**src/rtl/mem_arb_pkg.sv**
```systemverilog
// mem_arb_pkg: shared state encoding and operation codes for the memory access arbiter
package mem_arb_pkg;
   typedef enum logic [1:0] {IDLE, SETUP, ACCESS, DONE} state_t;
   localparam logic OP_READ  = 1'b0;
   localparam logic OP_WRITE = 1'b1;
endpackage

```
**src/rtl/mem_arb_grant.sv**
```systemverilog
// mem_arb_grant: two-way grant decision; round-robin with a last-grant pointer when MEM_ARB_RR_EN is defined, fixed priority (req0 first) otherwise
module mem_arb_grant (
`ifdef MEM_ARB_RR_EN
   input  logic clk,
   input  logic reset,
   input  logic i_en,
`endif
   input  logic i_req0,
   input  logic i_req1,
   output logic o_grant
);
`ifdef MEM_ARB_RR_EN
   logic r_last;
   // remember the most recent winner so a tie goes to the other side; reset favours requester 0
   always_ff @(posedge clk)
      if (reset) r_last <= 1'b1;
      else if (i_en) r_last <= o_grant;
   // a tie goes to whoever did not win last; a lone request wins outright
   always_comb o_grant = (i_req0 && i_req1) ? !r_last : i_req1;
`else
   // requester 0 always wins a tie
   always_comb o_grant = i_req1 && !i_req0;
`endif
endmodule

```
**src/rtl/mem_access_arbiter.sv**
```systemverilog
// mem_access_arbiter: serialises two requesters onto one word-addressed array through a SETUP/ACCESS/DONE cycle; MEM_ARB_RR_EN selects round-robin tie breaking
module mem_access_arbiter
   import mem_arb_pkg::*;
#(
   parameter  int WIDTH  = 8,
   parameter  int WORDS  = 4,
   localparam int ADDR_W = $clog2(WORDS)
) (
   input  logic              clk,
   input  logic              reset,
   input  logic              req0,
   input  logic              req1,
   input  logic              op0,
   input  logic              op1,
   input  logic [ADDR_W-1:0] addr0,
   input  logic [ADDR_W-1:0] addr1,
   input  logic [WIDTH-1:0]  wdata0,
   input  logic [WIDTH-1:0]  wdata1,
   output logic              ack0,
   output logic              ack1,
   output logic [WIDTH-1:0]  rdata,
   output logic              busy,
   output logic [WORDS-1:0]  mem_sel,
   output logic              mem_rw,
   output logic [WIDTH-1:0]  mem_wdata,
   input  logic [WIDTH-1:0]  mem_rdata
);
   state_t              r_state, w_next;
   logic                r_op, r_id;
   logic [ADDR_W-1:0]   r_addr;
   logic [WIDTH-1:0]    r_wdata, r_rdata;
   logic                w_any, w_grant, w_busy, w_take;

   assign w_any  = req0 | req1;
   assign w_take = (r_state == IDLE) && w_any;
   assign rdata  = r_rdata;

   mem_arb_grant u_grant (
`ifdef MEM_ARB_RR_EN
      .clk     (clk),
      .reset   (reset),
      .i_en    (w_take),
`endif
      .i_req0  (req0),
      .i_req1  (req1),
      .o_grant (w_grant)
   );

   // phase register; reset from any phase returns to IDLE
   always_ff @(posedge clk) r_state <= reset ? IDLE : w_next;

   // fixed four-phase sequence; memory strobes and acks decode from the phase
   always_comb begin
      w_busy    = r_state != IDLE;
      w_next    = r_state == IDLE   ? (w_any ? SETUP : IDLE) :
                  r_state == SETUP  ? ACCESS :
                  r_state == ACCESS ? DONE : IDLE;
      mem_sel   = w_busy ? WORDS'(1) << r_addr : '0;
      mem_rw    = (r_state == ACCESS) && (r_op == OP_WRITE);
      mem_wdata = w_busy ? r_wdata : '0;
      ack0      = (r_state == DONE) && !r_id;
      ack1      = (r_state == DONE) && r_id;
      busy      = w_busy;
   end

   // latch the winner's request in IDLE; capture inverted array data at the end of a read ACCESS
   always_ff @(posedge clk) begin
      if (reset) begin
         r_op    <= OP_READ;
         r_id    <= 1'b0;
         r_addr  <= '0;
         r_wdata <= '0;
         r_rdata <= '0;
      end else begin
         if (w_take) begin
            r_id    <= w_grant;
            r_op    <= w_grant ? op1 : op0;
            r_addr  <= w_grant ? addr1 : addr0;
            r_wdata <= w_grant ? wdata1 : wdata0;
         end
         if (r_state == ACCESS && r_op == OP_READ) r_rdata <= ~mem_rdata;
      end
   end
endmodule

```
**config.mk**
```make
export PLATFORM = asap7
export DESIGN_NAME = mem_access_arbiter
export DESIGN_NICKNAME = d
export VERILOG_FILES = /design/src/rtl/mem_arb_pkg.sv /design/src/rtl/mem_arb_grant.sv /design/src/rtl/mem_access_arbiter.sv
export SDC_FILE = /design/constraint.sdc
export NUM_CORES = 1
export LEC_CHECK = 0
export ABC_AREA = 1
export BUFFER_PORTS_ARGS = -buffer_cell BUFx2_ASAP7_75t_R
export CAP_MARGIN = 20
export CORE_MARGIN = 1
export CORE_UTILIZATION = 44
export CORNER = WC
export CTS_BUF_LIST = BUFx8_ASAP7_75t_R
export DETAILED_ROUTE_END_ITERATION = 16
export GPL_TIMING_DRIVEN = 1
export PLACE_DENSITY_LB_ADDON = 0.25
export SYNTH_ARGS = -nofsm -noshare
export SYNTH_HDL_FRONTEND = slang
export SYNTH_SLANG_ARGS = --single-unit
export TNS_END_PERCENT = 1
```
**constraint.sdc**
```tcl
# times in ps, capacitances in fF
create_clock -name clk -period 357 [get_ports clk]
set_input_delay 53.55 -clock clk [delete_from_list [all_inputs] [get_ports clk]]
set_output_delay 53.55 -clock clk [all_outputs]
set_load 2 [all_outputs]
```
**asap7_excerpts/config.mk**
```make
# From asap7/config.mk (excerpt)
# The design's config.mk overrides what is set with ?=.
export DONT_USE_CELLS          = *x1p*_ASAP7* *xp*_ASAP7*
export DONT_USE_CELLS          += SDF* ICG*
export IO_PLACER_H             ?= M4
export IO_PLACER_V             ?= M5
export MIN_ROUTING_LAYER       ?= M2
export MIN_CLK_ROUTING_LAYER   ?= M4
export MAX_ROUTING_LAYER       ?= M7
```
**asap7_excerpts/tech.lef**
```lef
# From asap7/lef/asap7_tech_1x_201209.lef (excerpt)
LAYER M2
  TYPE ROUTING ;
  DIRECTION HORIZONTAL ;
  WIDTH 0.018 ;
  PITCH 0.045 0.036 ;
END M2
LAYER M3
  TYPE ROUTING ;
  DIRECTION VERTICAL ;
  PITCH 0.036 ;
  WIDTH 0.018 ;
END M3
LAYER M4
  TYPE ROUTING ;
  DIRECTION HORIZONTAL ;
  PITCH 0.048 ;
  WIDTH 0.024 ;
END M4
LAYER M5
  TYPE ROUTING ;
  DIRECTION VERTICAL ;
  PITCH 0.048 ;
  WIDTH 0.024 ;
END M5
LAYER M6
  TYPE ROUTING ;
  DIRECTION HORIZONTAL ;
  PITCH 0.064 ;
  WIDTH 0.032 ;
END M6
LAYER M7
  TYPE ROUTING ;
  DIRECTION VERTICAL ;
  PITCH 0.064 ;
  WIDTH 0.032 ;
  TYPE ROUTING ;
  DIRECTION VERTICAL ;
END M7
# From asap7/lef/asap7sc7p5t_28_R_1x_220121a.lef (excerpt)
SITE asap7sc7p5t
  CLASS CORE ;
  SIZE 0.054 BY 0.270 ;
END asap7sc7p5t
```
**asap7_excerpts/setRC.tcl**
```tcl
# From asap7/setRC.tcl (excerpt)
# kohm/um and fF/um, for estimates until the routed wires are extracted.
set_layer_rc -layer M2 -resistance 4.62311E-02 -capacitance 1.84542E-01
set_layer_rc -layer M3 -resistance 3.63251E-02 -capacitance 1.53955E-01
set_layer_rc -layer M4 -resistance 2.03083E-02 -capacitance 1.89434E-01
set_layer_rc -layer M5 -resistance 1.93005E-02 -capacitance 1.71593E-01
set_layer_rc -layer M6 -resistance 1.18619E-02 -capacitance 1.76146E-01
set_layer_rc -layer M7 -resistance 1.25311E-02 -capacitance 1.47030E-01
set_wire_rc -signal -resistance 3.23151E-02 -capacitance 1.73323E-01
set_wire_rc -clock -resistance 5.13971E-02 -capacitance 1.44549E-01
```
**asap7_excerpts/cells.lib**
```liberty
/* Excerpt of the cell library that the flow read, with its values unchanged. Cells: for some kinds
   of gate, the type with the most total area after synthesis of run 1. It also covers part of the
   worst setup path after layout of run 1. Delay tables are given for some arcs of that path. Units
   and nominal conditions, the same in each file, are given once. Everything else is left out. */
/* asap7/lib/NLDM/asap7sc7p5t_AO_RVT_SS_nldm_211120.lib.gz */
library (asap7sc7p5t_AO_RVT_SS_nldm_211120) {
  delay_model : table_lookup;
  capacitive_load_unit (1,ff);
  leakage_power_unit : "1pW";
  time_unit : "1ps";
  voltage_unit : "1V";
  nom_temperature : 100;
  nom_voltage : 0.63;
  operating_conditions (PVT_0P63V_100C) {
    process : 1;
    temperature : 100;
    voltage : 0.63;
  }
  cell (AOI21x1_ASAP7_75t_R) {
    area : 0.11664;
    leakage_power () {
      value : 1808.77;
    }
    pin (Y) {
      direction : output;
      function : "(!A1 * !B) + (!A2 * !B)";
    }
    pin (A1) {
      direction : input;
      capacitance : 1.02945;
    }
    pin (A2) {
      direction : input;
      capacitance : 0.885352;
    }
    pin (B) {
      direction : input;
      capacitance : 1.06635;
    }
  }
}
/* asap7/lib/NLDM/asap7sc7p5t_INVBUF_RVT_SS_nldm_220122.lib.gz */
library (asap7sc7p5t_INVBUF_RVT_SS_nldm_211120) {
  lu_table_template (delay_template_7x7_x1) {
    variable_1 : input_net_transition;
    variable_2 : total_output_net_capacitance;
  }
  cell (BUFx2_ASAP7_75t_R) {
    area : 0.0729;
    pin (Y) {
      direction : output;
      function : "A";
      timing () {
        related_pin : "A";
        timing_sense : positive_unate;
        timing_type : combinational;
        cell_fall (delay_template_7x7_x1) {
          index_1 ("5, 10, 20, 40, 80, 160, 320");
          index_2 ("1.44, 2.88, 5.76, 11.52, 23.04, 46.08, 92.16");
          values ( \
            "27.6902, 32.3373, 40.2369, 54.6986, 82.7959, 138.678, 250.223", \
            "29.3422, 33.9744, 41.8852, 56.3616, 84.4575, 140.361, 251.908", \
            "32.9584, 37.607, 45.5072, 60.0092, 88.1342, 144.035, 255.588", \
            "39.9892, 44.6455, 52.5143, 66.8659, 94.9252, 150.788, 262.339", \
            "51.0861, 56.051, 64.2226, 78.8034, 106.827, 162.144, 273.686", \
            "65.5947, 71.0918, 79.6918, 94.6481, 122.853, 178.479, 288.892", \
            "84.2326, 90.3932, 99.7744, 115.247, 143.56, 199.475, 310.949" \
          );
        }
      }
    }
    pin (A) {
      direction : input;
      capacitance : 0.5065;
    }
  }
  cell (INVx1_ASAP7_75t_R) {
    area : 0.04374;
    pin (Y) {
      direction : output;
      function : "!A";
      timing () {
        related_pin : "A";
        timing_sense : negative_unate;
        timing_type : combinational;
        cell_fall (delay_template_7x7_x1) {
          index_1 ("5, 10, 20, 40, 80, 160, 320");
          index_2 ("0.72, 1.44, 2.88, 5.76, 11.52, 23.04, 46.08");
          values ( \
            "8.10077, 11.6397, 18.61, 32.5206, 60.4052, 116.053, 227.272", \
            "10.0385, 13.475, 20.5114, 34.4091, 62.2385, 117.783, 229.035", \
            "13.3213, 17.2632, 24.2587, 38.2193, 66.037, 121.527, 232.688", \
            "17.9629, 23.5335, 31.9242, 45.8725, 73.6283, 129.002, 240.03", \
            "24.2246, 32.2549, 44.0278, 61.344, 89.3587, 144.255, 254.776", \
            "32.7812, 43.8698, 60.0924, 84.6722, 119.795, 176.055, 286.655", \
            "43.8774, 59.4999, 82.2933, 116.631, 166.354, 236.966, 349.355" \
          );
        }
      }
    }
    pin (A) {
      direction : input;
      capacitance : 0.578766;
    }
  }
}
/* asap7/lib/NLDM/asap7sc7p5t_OA_RVT_SS_nldm_211120.lib.gz */
library (asap7sc7p5t_OA_RVT_SS_nldm_211120) {
  cell (OAI21x1_ASAP7_75t_R) {
    area : 0.11664;
    leakage_power () {
      value : 1909.21;
    }
    pin (Y) {
      direction : output;
      function : "(!A1 * !A2) + (!B)";
    }
    pin (A1) {
      direction : input;
      capacitance : 1.02824;
    }
    pin (A2) {
      direction : input;
      capacitance : 0.874367;
    }
    pin (B) {
      direction : input;
      capacitance : 1.16756;
    }
  }
}
/* asap7/lib/NLDM/asap7sc7p5t_SEQ_RVT_SS_nldm_220123.lib */
library (asap7sc7p5t_SEQ_RVT_SS_nldm_220123) {
  cell (DFFHQNx1_ASAP7_75t_R) {
    area : 0.2916;
    leakage_power () {
      value : 3148.24;
    }
    pin (QN) {
      direction : output;
      function : "IQN";
    }
    pin (CLK) {
      direction : input;
      capacitance : 0.446638;
    }
    pin (D) {
      direction : input;
      capacitance : 0.524726;
    }
    ff (IQN,IQNN) {
      clocked_on : "CLK";
      next_state : "!D";
    }
  }
}
/* asap7/lib/NLDM/asap7sc7p5t_SIMPLE_RVT_SS_nldm_211120.lib.gz */
library (asap7sc7p5t_SIMPLE_RVT_SS_nldm_211120) {
  lu_table_template (delay_template_7x7_x1) {
    variable_1 : input_net_transition;
    variable_2 : total_output_net_capacitance;
  }
  cell (AND2x2_ASAP7_75t_R) {
    area : 0.08748;
    leakage_power () {
      value : 2258.46;
    }
    pin (Y) {
      direction : output;
      function : "(A * B)";
    }
    pin (A) {
      direction : input;
      capacitance : 0.447496;
    }
    pin (B) {
      direction : input;
      capacitance : 0.490388;
    }
  }
  cell (NOR2x1_ASAP7_75t_R) {
    area : 0.08748;
    pin (Y) {
      direction : output;
      function : "(!A * !B)";
      timing () {
        related_pin : "B";
        timing_sense : negative_unate;
        timing_type : combinational;
        cell_fall (delay_template_7x7_x1) {
          index_1 ("5, 10, 20, 40, 80, 160, 320");
          index_2 ("0.72, 1.44, 2.88, 5.76, 11.52, 23.04, 46.08");
          values ( \
            "10.1934, 13.9223, 20.9734, 34.9962, 62.8774, 118.555, 229.875", \
            "11.8605, 15.5936, 22.746, 36.7519, 64.6009, 120.45, 231.687", \
            "15.4593, 19.281, 26.4083, 40.5106, 68.3756, 124.102, 235.211", \
            "20.5977, 25.8017, 33.9297, 48.0459, 75.9674, 131.651, 242.712", \
            "27.8939, 35.2207, 46.3748, 63.4005, 91.3216, 146.939, 257.706", \
            "38.4387, 48.4326, 64.1508, 87.6635, 122.453, 178.686, 287.481", \
            "53.7454, 67.3051, 89.0294, 120.683, 169.392, 239.551, 352.34" \
          );
        }
      }
    }
    pin (A) {
      direction : input;
      capacitance : 0.940205;
    }
    pin (B) {
      direction : input;
      capacitance : 0.955654;
    }
  }
}
```
Word-level counts from Yosys, hierarchy flattened
Cells that the tools add are included.

Flip-flop bits (word level): 22. Output and inout port bits: 24. Logic and storage cells: 32.

Equal/unequal tests: 3. Shift operators: 1. Multiplexer cells: 9. Bitwise gates (word level): 3. Reduce and logical (&&, ||, !) cells: 10.

Operators by type and width (count): 8-bit 2-to-1 mux (2); 2-bit 2-to-1 mux (4); 8-bit NOT (1); 1-bit logical AND (6); 2-bit == test, second input constant (2); 4-bit 2-to-1 mux (1); 1-bit by 2-bit left shift with 4-bit output, first input constant (1); 2-bit by 1-bit == test with 1-bit output, second input constant (1); 1-bit zero test (2); 2-bit zero test (1); 1-bit 2-to-1 mux (2); 2-bit nonzero test (1); 1-bit NOT (1); 1-bit OR (1).

Depth between registers and ports, before layout
Gate-level depths: netlist of run 1.

Depth in word-level cells: 4. Depth in mapped cells: 6. Depth with buffers taken out: 4.

Hierarchy
From an unflattened synthesis of run 1, not the netlist that was laid out.

Cell total of the unflattened synthesis: 183. Area, all modules: 21.403 µm².

Modules (own cells, without submodules): mem_access_arbiter (instances 1, cells an instance 181, area an instance 21.199 µm², sequential area each 6.415 µm²); mem_arb_grant (instances 1, cells an instance 2, area an instance 0.204 µm², sequential area each 0.000 µm²).

Worst setup path before layout of run 1
Ideal clock, no wire load.

Kind: flip-flop to output port. Start: register r_state[0]. End: output port mem_sel[2]. Arrival time: 241.0 ps. Data required time: 303.4 ps. Path slack: 62.5 ps. Cell stages (with the launch flop): 4. Path buffers: 1. Path through: DFFHQNx1 -> NAND2x2 -> BUFx3 -> AND3x1.

Longest elaborated chain between the ends: 2.

RTL lines: from (decl) (RTL line mem_access_arbiter.sv:28) `state_t r_state, w_next;`; from (signal assigned) (RTL line mem_access_arbiter.sv:50) `always_ff @(posedge clk) r_state <= reset ? IDLE : w_next;`; 2-bit nonzero test (RTL line mem_access_arbiter.sv:54) `w_busy = r_state != IDLE;`; named net busy (RTL line mem_access_arbiter.sv:22) `output logic busy,`; 4-bit 2-to-1 mux (RTL line mem_access_arbiter.sv:58) `mem_sel = w_busy ? WORDS'(1) << r_addr : '0;`; to (decl) (RTL line mem_access_arbiter.sv:23) `output logic [WORDS-1:0] mem_sel,`.

The timed path passes the listed nets, and every way through them passes these cells.

Worst setup path after layout of run 1
Start: register r_state[1]. End: output port ack0.

Longest elaborated chain between the ends: 2.

RTL lines: 2-bit == test (RTL line mem_access_arbiter.sv:61) `ack0 = (r_state == DONE) && !r_id;`; 1-bit logical AND (RTL line mem_access_arbiter.sv:61); to (decl) (RTL line mem_access_arbiter.sv:19) `output logic ack0,`.

Every way passes these cells.

Use of the excerpt's cells after synthesis of run 1
Cells by type: DFFHQNx1 (count 22, area of all instances 6.415 µm²); OAI21x1 (count 31, area of all instances 3.616 µm²); AND2x2 (count 19, area of all instances 1.662 µm²); AOI21x1 (count 12, area of all instances 1.400 µm²); INVx1 (count 24, area of all instances 1.050 µm²); NOR2x1 (count 12, area of all instances 1.050 µm²); BUFx2 (count 4, area of all instances 0.292 µm²); types not in the excerpt (8) (count 39, area of all instances 3.747 µm²); total (count 163, area of all instances 19.231 µm²).

Worst setup path after layout of run 1, arc by arc
With extracted wires. A load is pins plus wire; the timer also models wire resistance, so a delay can differ from the table's value at that load.

Kind: flip-flop to output port. Launch clock arrival: 64.4 ps.

Arc by arc: DFFHQNx1 (arc CLK to QN, edge in and out rise to rise, input wire delay 0.0 ps, slew at the input 25.1 ps, load capacitance 3.72 fF, cell delay 102.3 ps); INVx1 (arc A to Y, edge in and out rise to fall, input wire delay 0.3 ps, slew at the input 71.6 ps, load capacitance 2.36 fF, cell delay 37.4 ps); NAND2x1 (arc B to Y, edge in and out fall to rise, input wire delay 0.2 ps, slew at the input 41.3 ps, load capacitance 2.88 fF, cell delay 39.4 ps); NOR2x1 (arc B to Y, edge in and out rise to fall, input wire delay 0.5 ps, slew at the input 54.6 ps, load capacitance 0.59 fF, cell delay 22.2 ps); BUFx2 (arc A to Y, edge in and out fall to fall, input wire delay 0.1 ps, slew at the input 20.8 ps, load capacitance 2.37 fF, cell delay 36.1 ps).

Arrival time: 303.0 ps. Data required time: 303.4 ps. Path slack: 0.4 ps.

==> results of run 1 <==
==> through the flow <==
step                power [mW]  setup WS, ps
global route             0.191         -8.28
global placement         0.140          2.82
detailed placement       0.141         -5.77
floorplan                0.126          62.5
CTS                      0.186         -2.93
finish                   0.184         0.412
==> kinds of logic after synthesis <==
logic type	count (synthesis)	share of synthesized area [%]
flip-flops	22	33.4
AND/OR/NAND/NOR	62	29.1
AO/OA/AOI/OAI	44	26.6
buffers and inverters	35	10.9
==> registers in the layout (all words and copies together) (netlist names) <==
name,count
r_wdata,8
r_state,2
r_op,1
r_id,1
r_addr,2
rdata,8
==> Yosys cell counts <==
cell / count
AND2x2: 19
AND3x1: 15
AOI21x1: 12
BUFx2: 4
BUFx3: 4
BUFx4f: 1
BUFx6f: 2
DFFHQNx1: 22
INVx1: 24
NAND2x1: 13
NAND2x2: 1
NOR2x1: 12
NOR2x2: 2
OA21x2: 1
OAI21x1: 31
==> cell type report <==
cell class / instances / share of cell area (%)
flip-flops and latches: 22 / 25.3
inverters: 24 / 4.20
clock buffers: 3 / 2.07
multi-input cells: 106 / 42.3
clock inverters: 1 / 0.288
repair buffers: 67 / 20.3
well taps: 48 / 5.52
==> final timing paths <==
kind	start	endpoint	slack (ps)	cells after the start
worst min-delay path	reset	r_id	3	2
worst max-delay path	r_state[1]	ack0	0.4	4
worst max register to register	r_state[1]	r_wdata[4]	29	5
worst min register to register	r_wdata[7]	r_wdata[7]	97	3
==> routing by layer <==
metal	share of wire (%)	wire [um]
M7	0	0
M6	0	0
M5	8.6	34
M4	9.1	36
M3	45	176
M2	37	148
==> power by group through the flow <==
stage / Sequential [mW] / Clock (mW) / Combinational (mW)
after global placement: 0.0755 / 0 / 0.0641
after CTS: 0.0736 / 0.0438 / 0.0687
final: 0.0736 / 0.0426 / 0.0680
after detailed placement: 0.0757 / 0 / 0.0654
after floorplan: 0.0752 / 0 / 0.0507
after global routing: 0.0740 / 0.0457 / 0.0717
==> timing repair <==
| item | 4_1_cts | 5_1_grt |
|---|---|---|
| setup buffers | 3 | 0 |
| pin swaps | 1 | 1 |
| gates resized for setup | 4 | 1 |
| endpoints found under the setup margin | 25 | 14 |
==> flow_metrics.tcl, run 1 <==
set metrics [dict create \
    status "finished, final reports clean" \
    wl_per_cell_um 1.46 \
    pwr-share-seq_pct 39.9 \
    path_cells "INVx1 -> NAND2x1 -> NOR2x1 -> BUFx2" \
    antenna_cells 0 \
    grt_util_all_layers_pct 6.85 \
    leakage_nw 303 \
    syn-num-nets 197 \
    fin_util_pct 59.8 \
    hold_buffers 0 \
    place_area_um2 24.4 \
    ys_types 15 \
    final_common_cell "BUFx2" \
    global_route.usage.m4_pct 2.80 \
    clock_latency_ps 64 \
    multi_input_area_um2 10.7 \
    ir_drop_uv 2110 \
    slowest_delay_ps 102 \
    dieArea_um2 74.1 \
    grt_util_m3_pct 12.7 \
    mostFrequentLayoutCells "BUFx2, OAI21x1, INVx1" \
    rsz0062_at_grt "yes" \
    dpl.hpwl_um 321 \
    cp_max_fo 3 \
    end_kind "primary output" \
    area_growth_pct 31.8 \
    cpMaxStageDelayCell "DFFHQNx1" \
    cts_inserted_buffers 3 \
    vias 1539 \
    setup_violations 0 \
    drtIter0Drc 16 \
    syn_avg_cell_area_um2 0.118 \
    first_global_vias 1555 \
    hold_class "input port to flop" \
    drive_gt1_share_pct 42.6 \
    clk_pin_slew_ps 25 \
    relSlewSlack_pct 53.0 \
    rows 24 \
    grtUsagem2_pct 13.8 \
    period_share_pct 99.9 \
    die_y_um 8.61 \
    cp-start-kind "flop" \
    die_w_um 8.61 \
    synth_area_leaders "DFFHQNx1, OAI21x1, AND2x2, AOI21x1, AND3x1" \
    syn_inst 163 \
    syn-cell-area_um2 19.2 \
    seq_area_um2 6.42 \
    htreeDepth 1 \
    p_int_uw 124 \
    worstMarginPinSlew_ps 150 \
    max_freq_ghz 2.80 \
    arrival_ps 303 \
    antenna_left 0 \
    gp_congestion 0.508 \
    nets 258 \
    root_buffer "BUFx8" \
    synth_seq_cells 22 \
    wl_um 395 \
    synth_seq_area_share_pct 33.4 \
    grt_busiest_layer "M2" \
    hold_viol_final 0 \
    p_comb_share_pct 36.9 \
    fin_area_um2 25.3 \
    clock_path_buffers 2 \
    post-route-min-period_ps 357 \
    drtPass1Iterations 2 \
    p_per_area_nw_per_um2 7270 \
    maxSlewViolCount 0 \
    final_cells 271 \
    tns_ps 0 \
    skew_ps 2.65 \
    cts_tree "built" \
    p_switching_uw 60.1 \
    path_class "flop to primary output" \
    fillerInstances 247 \
    cts.sink_count 22 \
    routed_via_density 5.68 \
    grt_pass1_wl_um 652 \
    drc 0 \
    start_util_pct 45.4 \
    required_ps 303 \
    synth_top_area_cell "DFFHQNx1" \
    worst_path_dominant_cell_family "flip-flops" \
    design.core.area_um2 42.3 \
    dp.cells 264 \
    grt_overflow_total 0 \
    synth_top_area_share_pct 33.4 \
    ys_warn_count 1 \
    sw_frac_of_total_pct 32.6 \
    power_frac_clock_pct 23.1 \
    grt_max_degree 25 \
    drv_cap 0 \
    hold_slack_ps 3.15 \
    io_pins 58 \
    portBuffers 57 \
    cp_num_buf_inv 2 \
]
Note: power is estimated with default switching activity, not from simulation.
==> inputs of run 2 (changes only) <==
Settings changed: CORE_UTILIZATION 44 to 50.
==> run 2 against run 1 <==
  * Fmax shrank 0.65%
  * Non-clock buffer count shrank 3
  * The flow now finishes with violations (setup timing)
  * Critical path depth is the same
  * Register-to-register slack lost 8 ps
==> flow_metrics.tcl, run 2 (synthesis results as in run 1) <==
set metrics [dict create \
    clock_path_buffers 2 \
    cts_tree "built" \
    drc 0 \
    relSlewSlack_pct 34.9 \
    cp-start-kind "flop" \
    antenna_left 0 \
    final_common_cell "BUFx2" \
    drtIter0Drc 38 \
    root_buffer "BUFx8" \
    drtPass1Iterations 3 \
    htreeDepth 1 \
    hold_class "input port to flop" \
    worstMarginPinSlew_ps 208 \
    mostFrequentLayoutCells "BUFx2, OAI21x1, INVx1" \
    leakage_nw 306 \
    drive_gt1_share_pct 41.6 \
    end_kind "primary output" \
    wl_m4_um 40 \
    cts.sink_count 22 \
    clock_latency_ps 63 \
    start_util_pct 52.6 \
    io_pins 58 \
    skew_ps 1.80 \
    cp_num_buf_inv 2 \
    p_per_area_nw_per_um2 7260 \
    status "complete, but fails checks" \
    hold_slack_ps 5.48 \
    grt_overflow_total 0 \
    dpl.hpwl_um 301 \
    m3WireLength_um 168 \
    hold_viol_final 0 \
    clk_pin_slew_ps 22 \
    hold_buffers 0 \
    maxSlewViolCount 0 \
    cts_inserted_buffers 3 \
    nets 255 \
    violations "setup timing" \
    wl_per_cell_um 1.38 \
    design.core.area_um2 36.6 \
    worst_path_dominant_cell_family "flip-flops" \
    arrival_ps 305 \
    grt_max_degree 25 \
    period_share_pct 101 \
    path_cells "NAND2x2 -> BUFx6f -> AND3x1 -> BUFx3" \
    post-route-min-period_ps 359 \
    rsz0062_at_grt "yes" \
    setup_violations 3 \
    rows 22 \
    first_global_vias 1505 \
    slowest_delay_ps 104 \
    drv_cap 0 \
    portBuffers 57 \
    final_cells 263 \
    max_freq_ghz 2.79 \
    cpMaxStageDelayCell "DFFHQNx1" \
    required_ps 303 \
    area_growth_pct 30.2 \
    grt_pass1_wl_um 594 \
    antenna_cells 0 \
    wl_um 363 \
    die_w_um 8.20 \
    die_y_um 8.20 \
    vias 1469 \
    grt_util_all_layers_pct 6.90 \
    gp_congestion 0.507 \
    routed_via_density 5.59 \
    dp.cells 257 \
    ir_drop_uv 2820 \
    cp_max_fo 8 \
    fin_ws_ps -1.91 \
    dieArea_um2 67.3 \
    path_class "flop to primary output" \
    wl_m2_um 128 \
]
==> run 2: metal layers <==
metal / up-vias / global-route usage (%) / share of wire [%]
M7: - / 0 / 0
M6: 0 / 0 / 0
M5: 0 / 4.25 / 7.2
M4: 27 / 2.89 / 11
M3: 86 / 14.0 / 46
M2: 731 / 12.8 / 35
M1: 625 / - / -
==> run 2: worst register-to-register path, stage delays in order (launching register included) <==
cell and delay, ps:
DFFHQNx1 104, NAND2x2 35, BUFx6f 36, NOR2x2 61, AND2x2 60, AOI21x1 19
==> run 2: cell type report <==
| cell class | count | area [um2] |
|---|---|---|
| Sequential cell | 22 | 6.42 |
| Multi-Input combinational cell | 106 | 10.7 |
| Timing Repair Buffer | 64 | 5.03 |
| Fill cell | 223 | 11.5 |
| Clock buffer | 3 | 0.525 |
| Tap cell | 44 | 1.28 |
| Inverter | 24 | 1.06 |
==> run 2: where the power goes <==
part           switching, mW  internal [mW]
Combinational         0.0371         0.0314
Sequential           0.00353         0.0702
Clock                 0.0168         0.0224
Total                 0.0574          0.124
==> run 2: worst paths after layout <==
path / startpoint / endpoint / slack (ps) / cells past startpoint
min reg2reg: r_wdata[0] / r_wdata[0] / 99 / 3
max: r_state[0] / mem_sel[2] / -2 / 4
min: reset / r_id / 5 / 2
max reg2reg: r_state[0] / r_wdata[1] / 21 / 5
==> run 2: stage by stage <==
step                      setup TNS, ps  utilization (%)  setup slack [ps]  instance area, um2  power, mW
after global routing              -67.5             68.5             -10.7                25.0      0.188
after floorplan                       0                -              62.5                19.2      0.126
after CTS                         -1.57             67.8            -0.874                24.8      0.181
final                             -3.55             68.5             -1.91                25.0      0.182
after global placement            -9.37             65.5             -1.31                23.9      0.139
after detailed placement          -73.3             65.5             -9.01                23.9      0.140
==> run 2: timing repair <==
action | 4_1_cts | 5_1_grt
setup endpoints to repair | 23 | 14
resized for setup | 1 | 12
setup buffers | 3 | 0
pin swaps | 1 | 0
==> inputs of run 3 (changes only) <==
Clock period 357 ps to 390 ps, I/O delays scaled along.
==> run 3 against run 2 <==
  * The run now ends clean
  * Count of clock-buffer cells in the layout rose by 1
  * First-iteration DRC count fell by 66%
  * Via count fell by 0.88%
  * Core utilization fell by 0.92 points
  * Power fell by 5.7%
  * Critical endpoint is now mem_wdata[0]
  * Largest power group unchanged
==> flow_metrics.tcl, run 3 (synthesis results as in run 1) <==
set metrics [dict create \
    antenna_cells 0 \
    worstMarginPinSlew_ps 208 \
    hold_class "input port to flop" \
    fillerInstances 195 \
    htreeDepth 1 \
    root_buffer "BUFx8" \
    grt_overflow_total 0 \
    routed_via_density 5.58 \
    reg2reg_slack_ps 44 \
    maxSlewViolCount 0 \
    wl_m4_um 27 \
    ir_drop_uv 2590 \
    cpMaxStageDelayCell "DFFHQNx1" \
    cts_resized 0 \
    drive_gt1_share_pct 41.0 \
    grt_util_all_layers_pct 7.21 \
    max_freq_ghz 2.70 \
    rsz0062_at_grt "no" \
    cpMostUsedCell "BUFx2" \
    m3WireLength_um 165 \
    die_y_um 8.20 \
    clk_pin_slew_ps 23 \
    fin_ws_ps 19.5 \
    gp_congestion 0.506 \
    tns_ps 0 \
    hold_start "reset" \
    wl_m2_um 139 \
    wl_per_cell_um 1.39 \
    dieArea_um2 67.3 \
    worst_path_dominant_cell_family "flip-flops" \
    final_common_cell "BUFx2" \
    vias 1456 \
    worstSetupEndpoint "mem_wdata[0]" \
    path_cells "NAND2x2 -> BUFx2 -> AND2x2 -> BUFx2" \
    slowest_delay_ps 101 \
    reg2reg_from "r_state[1]" \
    design.core.area_um2 36.6 \
    cp-start-kind "flop" \
    p_total_uw 171 \
    drtIter0Drc 13 \
    clock_latency_ps 64 \
    die_w_um 8.20 \
    cts.sink_count 22 \
    grt_max_degree 25 \
    reg2reg_to "r_wdata[2]" \
    antenna_left 0 \
    mostFrequentLayoutCells "BUFx2, OAI21x1, INVx1" \
    multi_input_area_um2 10.7 \
    area_growth_pct 28.4 \
    portBuffers 57 \
    drtPass1Iterations 2 \
    cts_tree "built" \
    start_util_pct 52.6 \
    first_global_vias 1499 \
    p_per_area_nw_per_um2 6940 \
    arrival_ps 312 \
    cp_max_fo 4 \
    status "finished, final reports clean" \
    nets 252 \
    hold_buffers 0 \
    dpl.hpwl_um 296 \
    rows 22 \
    cp.depth 4 \
    end_kind "primary output" \
    crit_start "r_state[1]" \
    cts_inserted_buffers 3 \
    cp_num_buf_inv 2 \
    r2r_cells 5 \
    grt_pass1_wl_um 624 \
    drc 0 \
    preCtsSetupSlack_ps 23.4 \
    required_ps 332 \
    setup_violations 0 \
    path_class "flop to primary output" \
    drv_cap 0 \
    hold_viol_final 0 \
    wl_um 362 \
    post-route-min-period_ps 371 \
    period_share_pct 95.0 \
    relSlewSlack_pct 35.0 \
    io_pins 58 \
    skew_ps 1.68 \
    seq_area_um2 6.42 \
    leakage_nw 291 \
    cts_setup_buffers 0 \
    clock_path_buffers 2 \
]
## run 3: changes by cell type in the layout (fill, tap and decap cells not counted), sizes merged
cell,previous run,this run
BUF,67,65
## run 3: cell type report
| class | instances | area share, % |
|---|---|---|
| multi-input cells | 106 | 43.4 |
| flip-flops and latches | 22 | 26.0 |
| repair buffers | 61 | 18.3 |
| well taps | 44 | 5.19 |
| inverters | 24 | 4.31 |
| clock buffers | 4 | 2.83 |
## run 3: where the power goes
part,internal [mW],switching (mW)
logic,0.0261,0.0326
registers,0.0642,0.00389
clock network,0.0272,0.0170
total,0.118,0.0535
## run 3: how the worst min path moves through the flow
| stage | endpoint | cells past startpoint | slack, ps |
|---|---|---|---|
| after global placement | r_id | 2 | 80 |
| after detailed placement | r_id | 2 | 80 |
| final | r_id | 2 | 9 |
| after CTS | r_id | 2 | 9 |
| after global routing | r_id | 2 | 9 |
| after floorplan | r_id | 1 | 50 |
## run 3: stage by stage
stage / instance area, um2 / hold slack [ps] / util (%) / instances
global placement: 23.8 / 79.8 / 65.0 / 255
global route: 24.7 / 9.43 / 67.5 / 261
detailed placement: 23.8 / 80.2 / 65.0 / 255
floorplan: 19.2 / 49.8 / - / 163
CTS: 24.5 / 8.96 / 66.9 / 259
finish: 24.7 / 8.94 / 67.5 / 261
## run 3: per-layer routing
metal / part of all wire, % / global-route usage (%)
M4: 7.5 / 1.84
M5: 8.3 / 4.77
M6: 0 / 0
M2: 38 / 15.0
M7: 0 / 0
M3: 46 / 14.0
## run 3: worst register-to-register path, stage delays in order (launching register included)
cell and delay (ps):
DFFHQNx1 101, NAND2x2 34, BUFx2 46, NOR2x2 66, AND2x2 60, AOI21x1 18
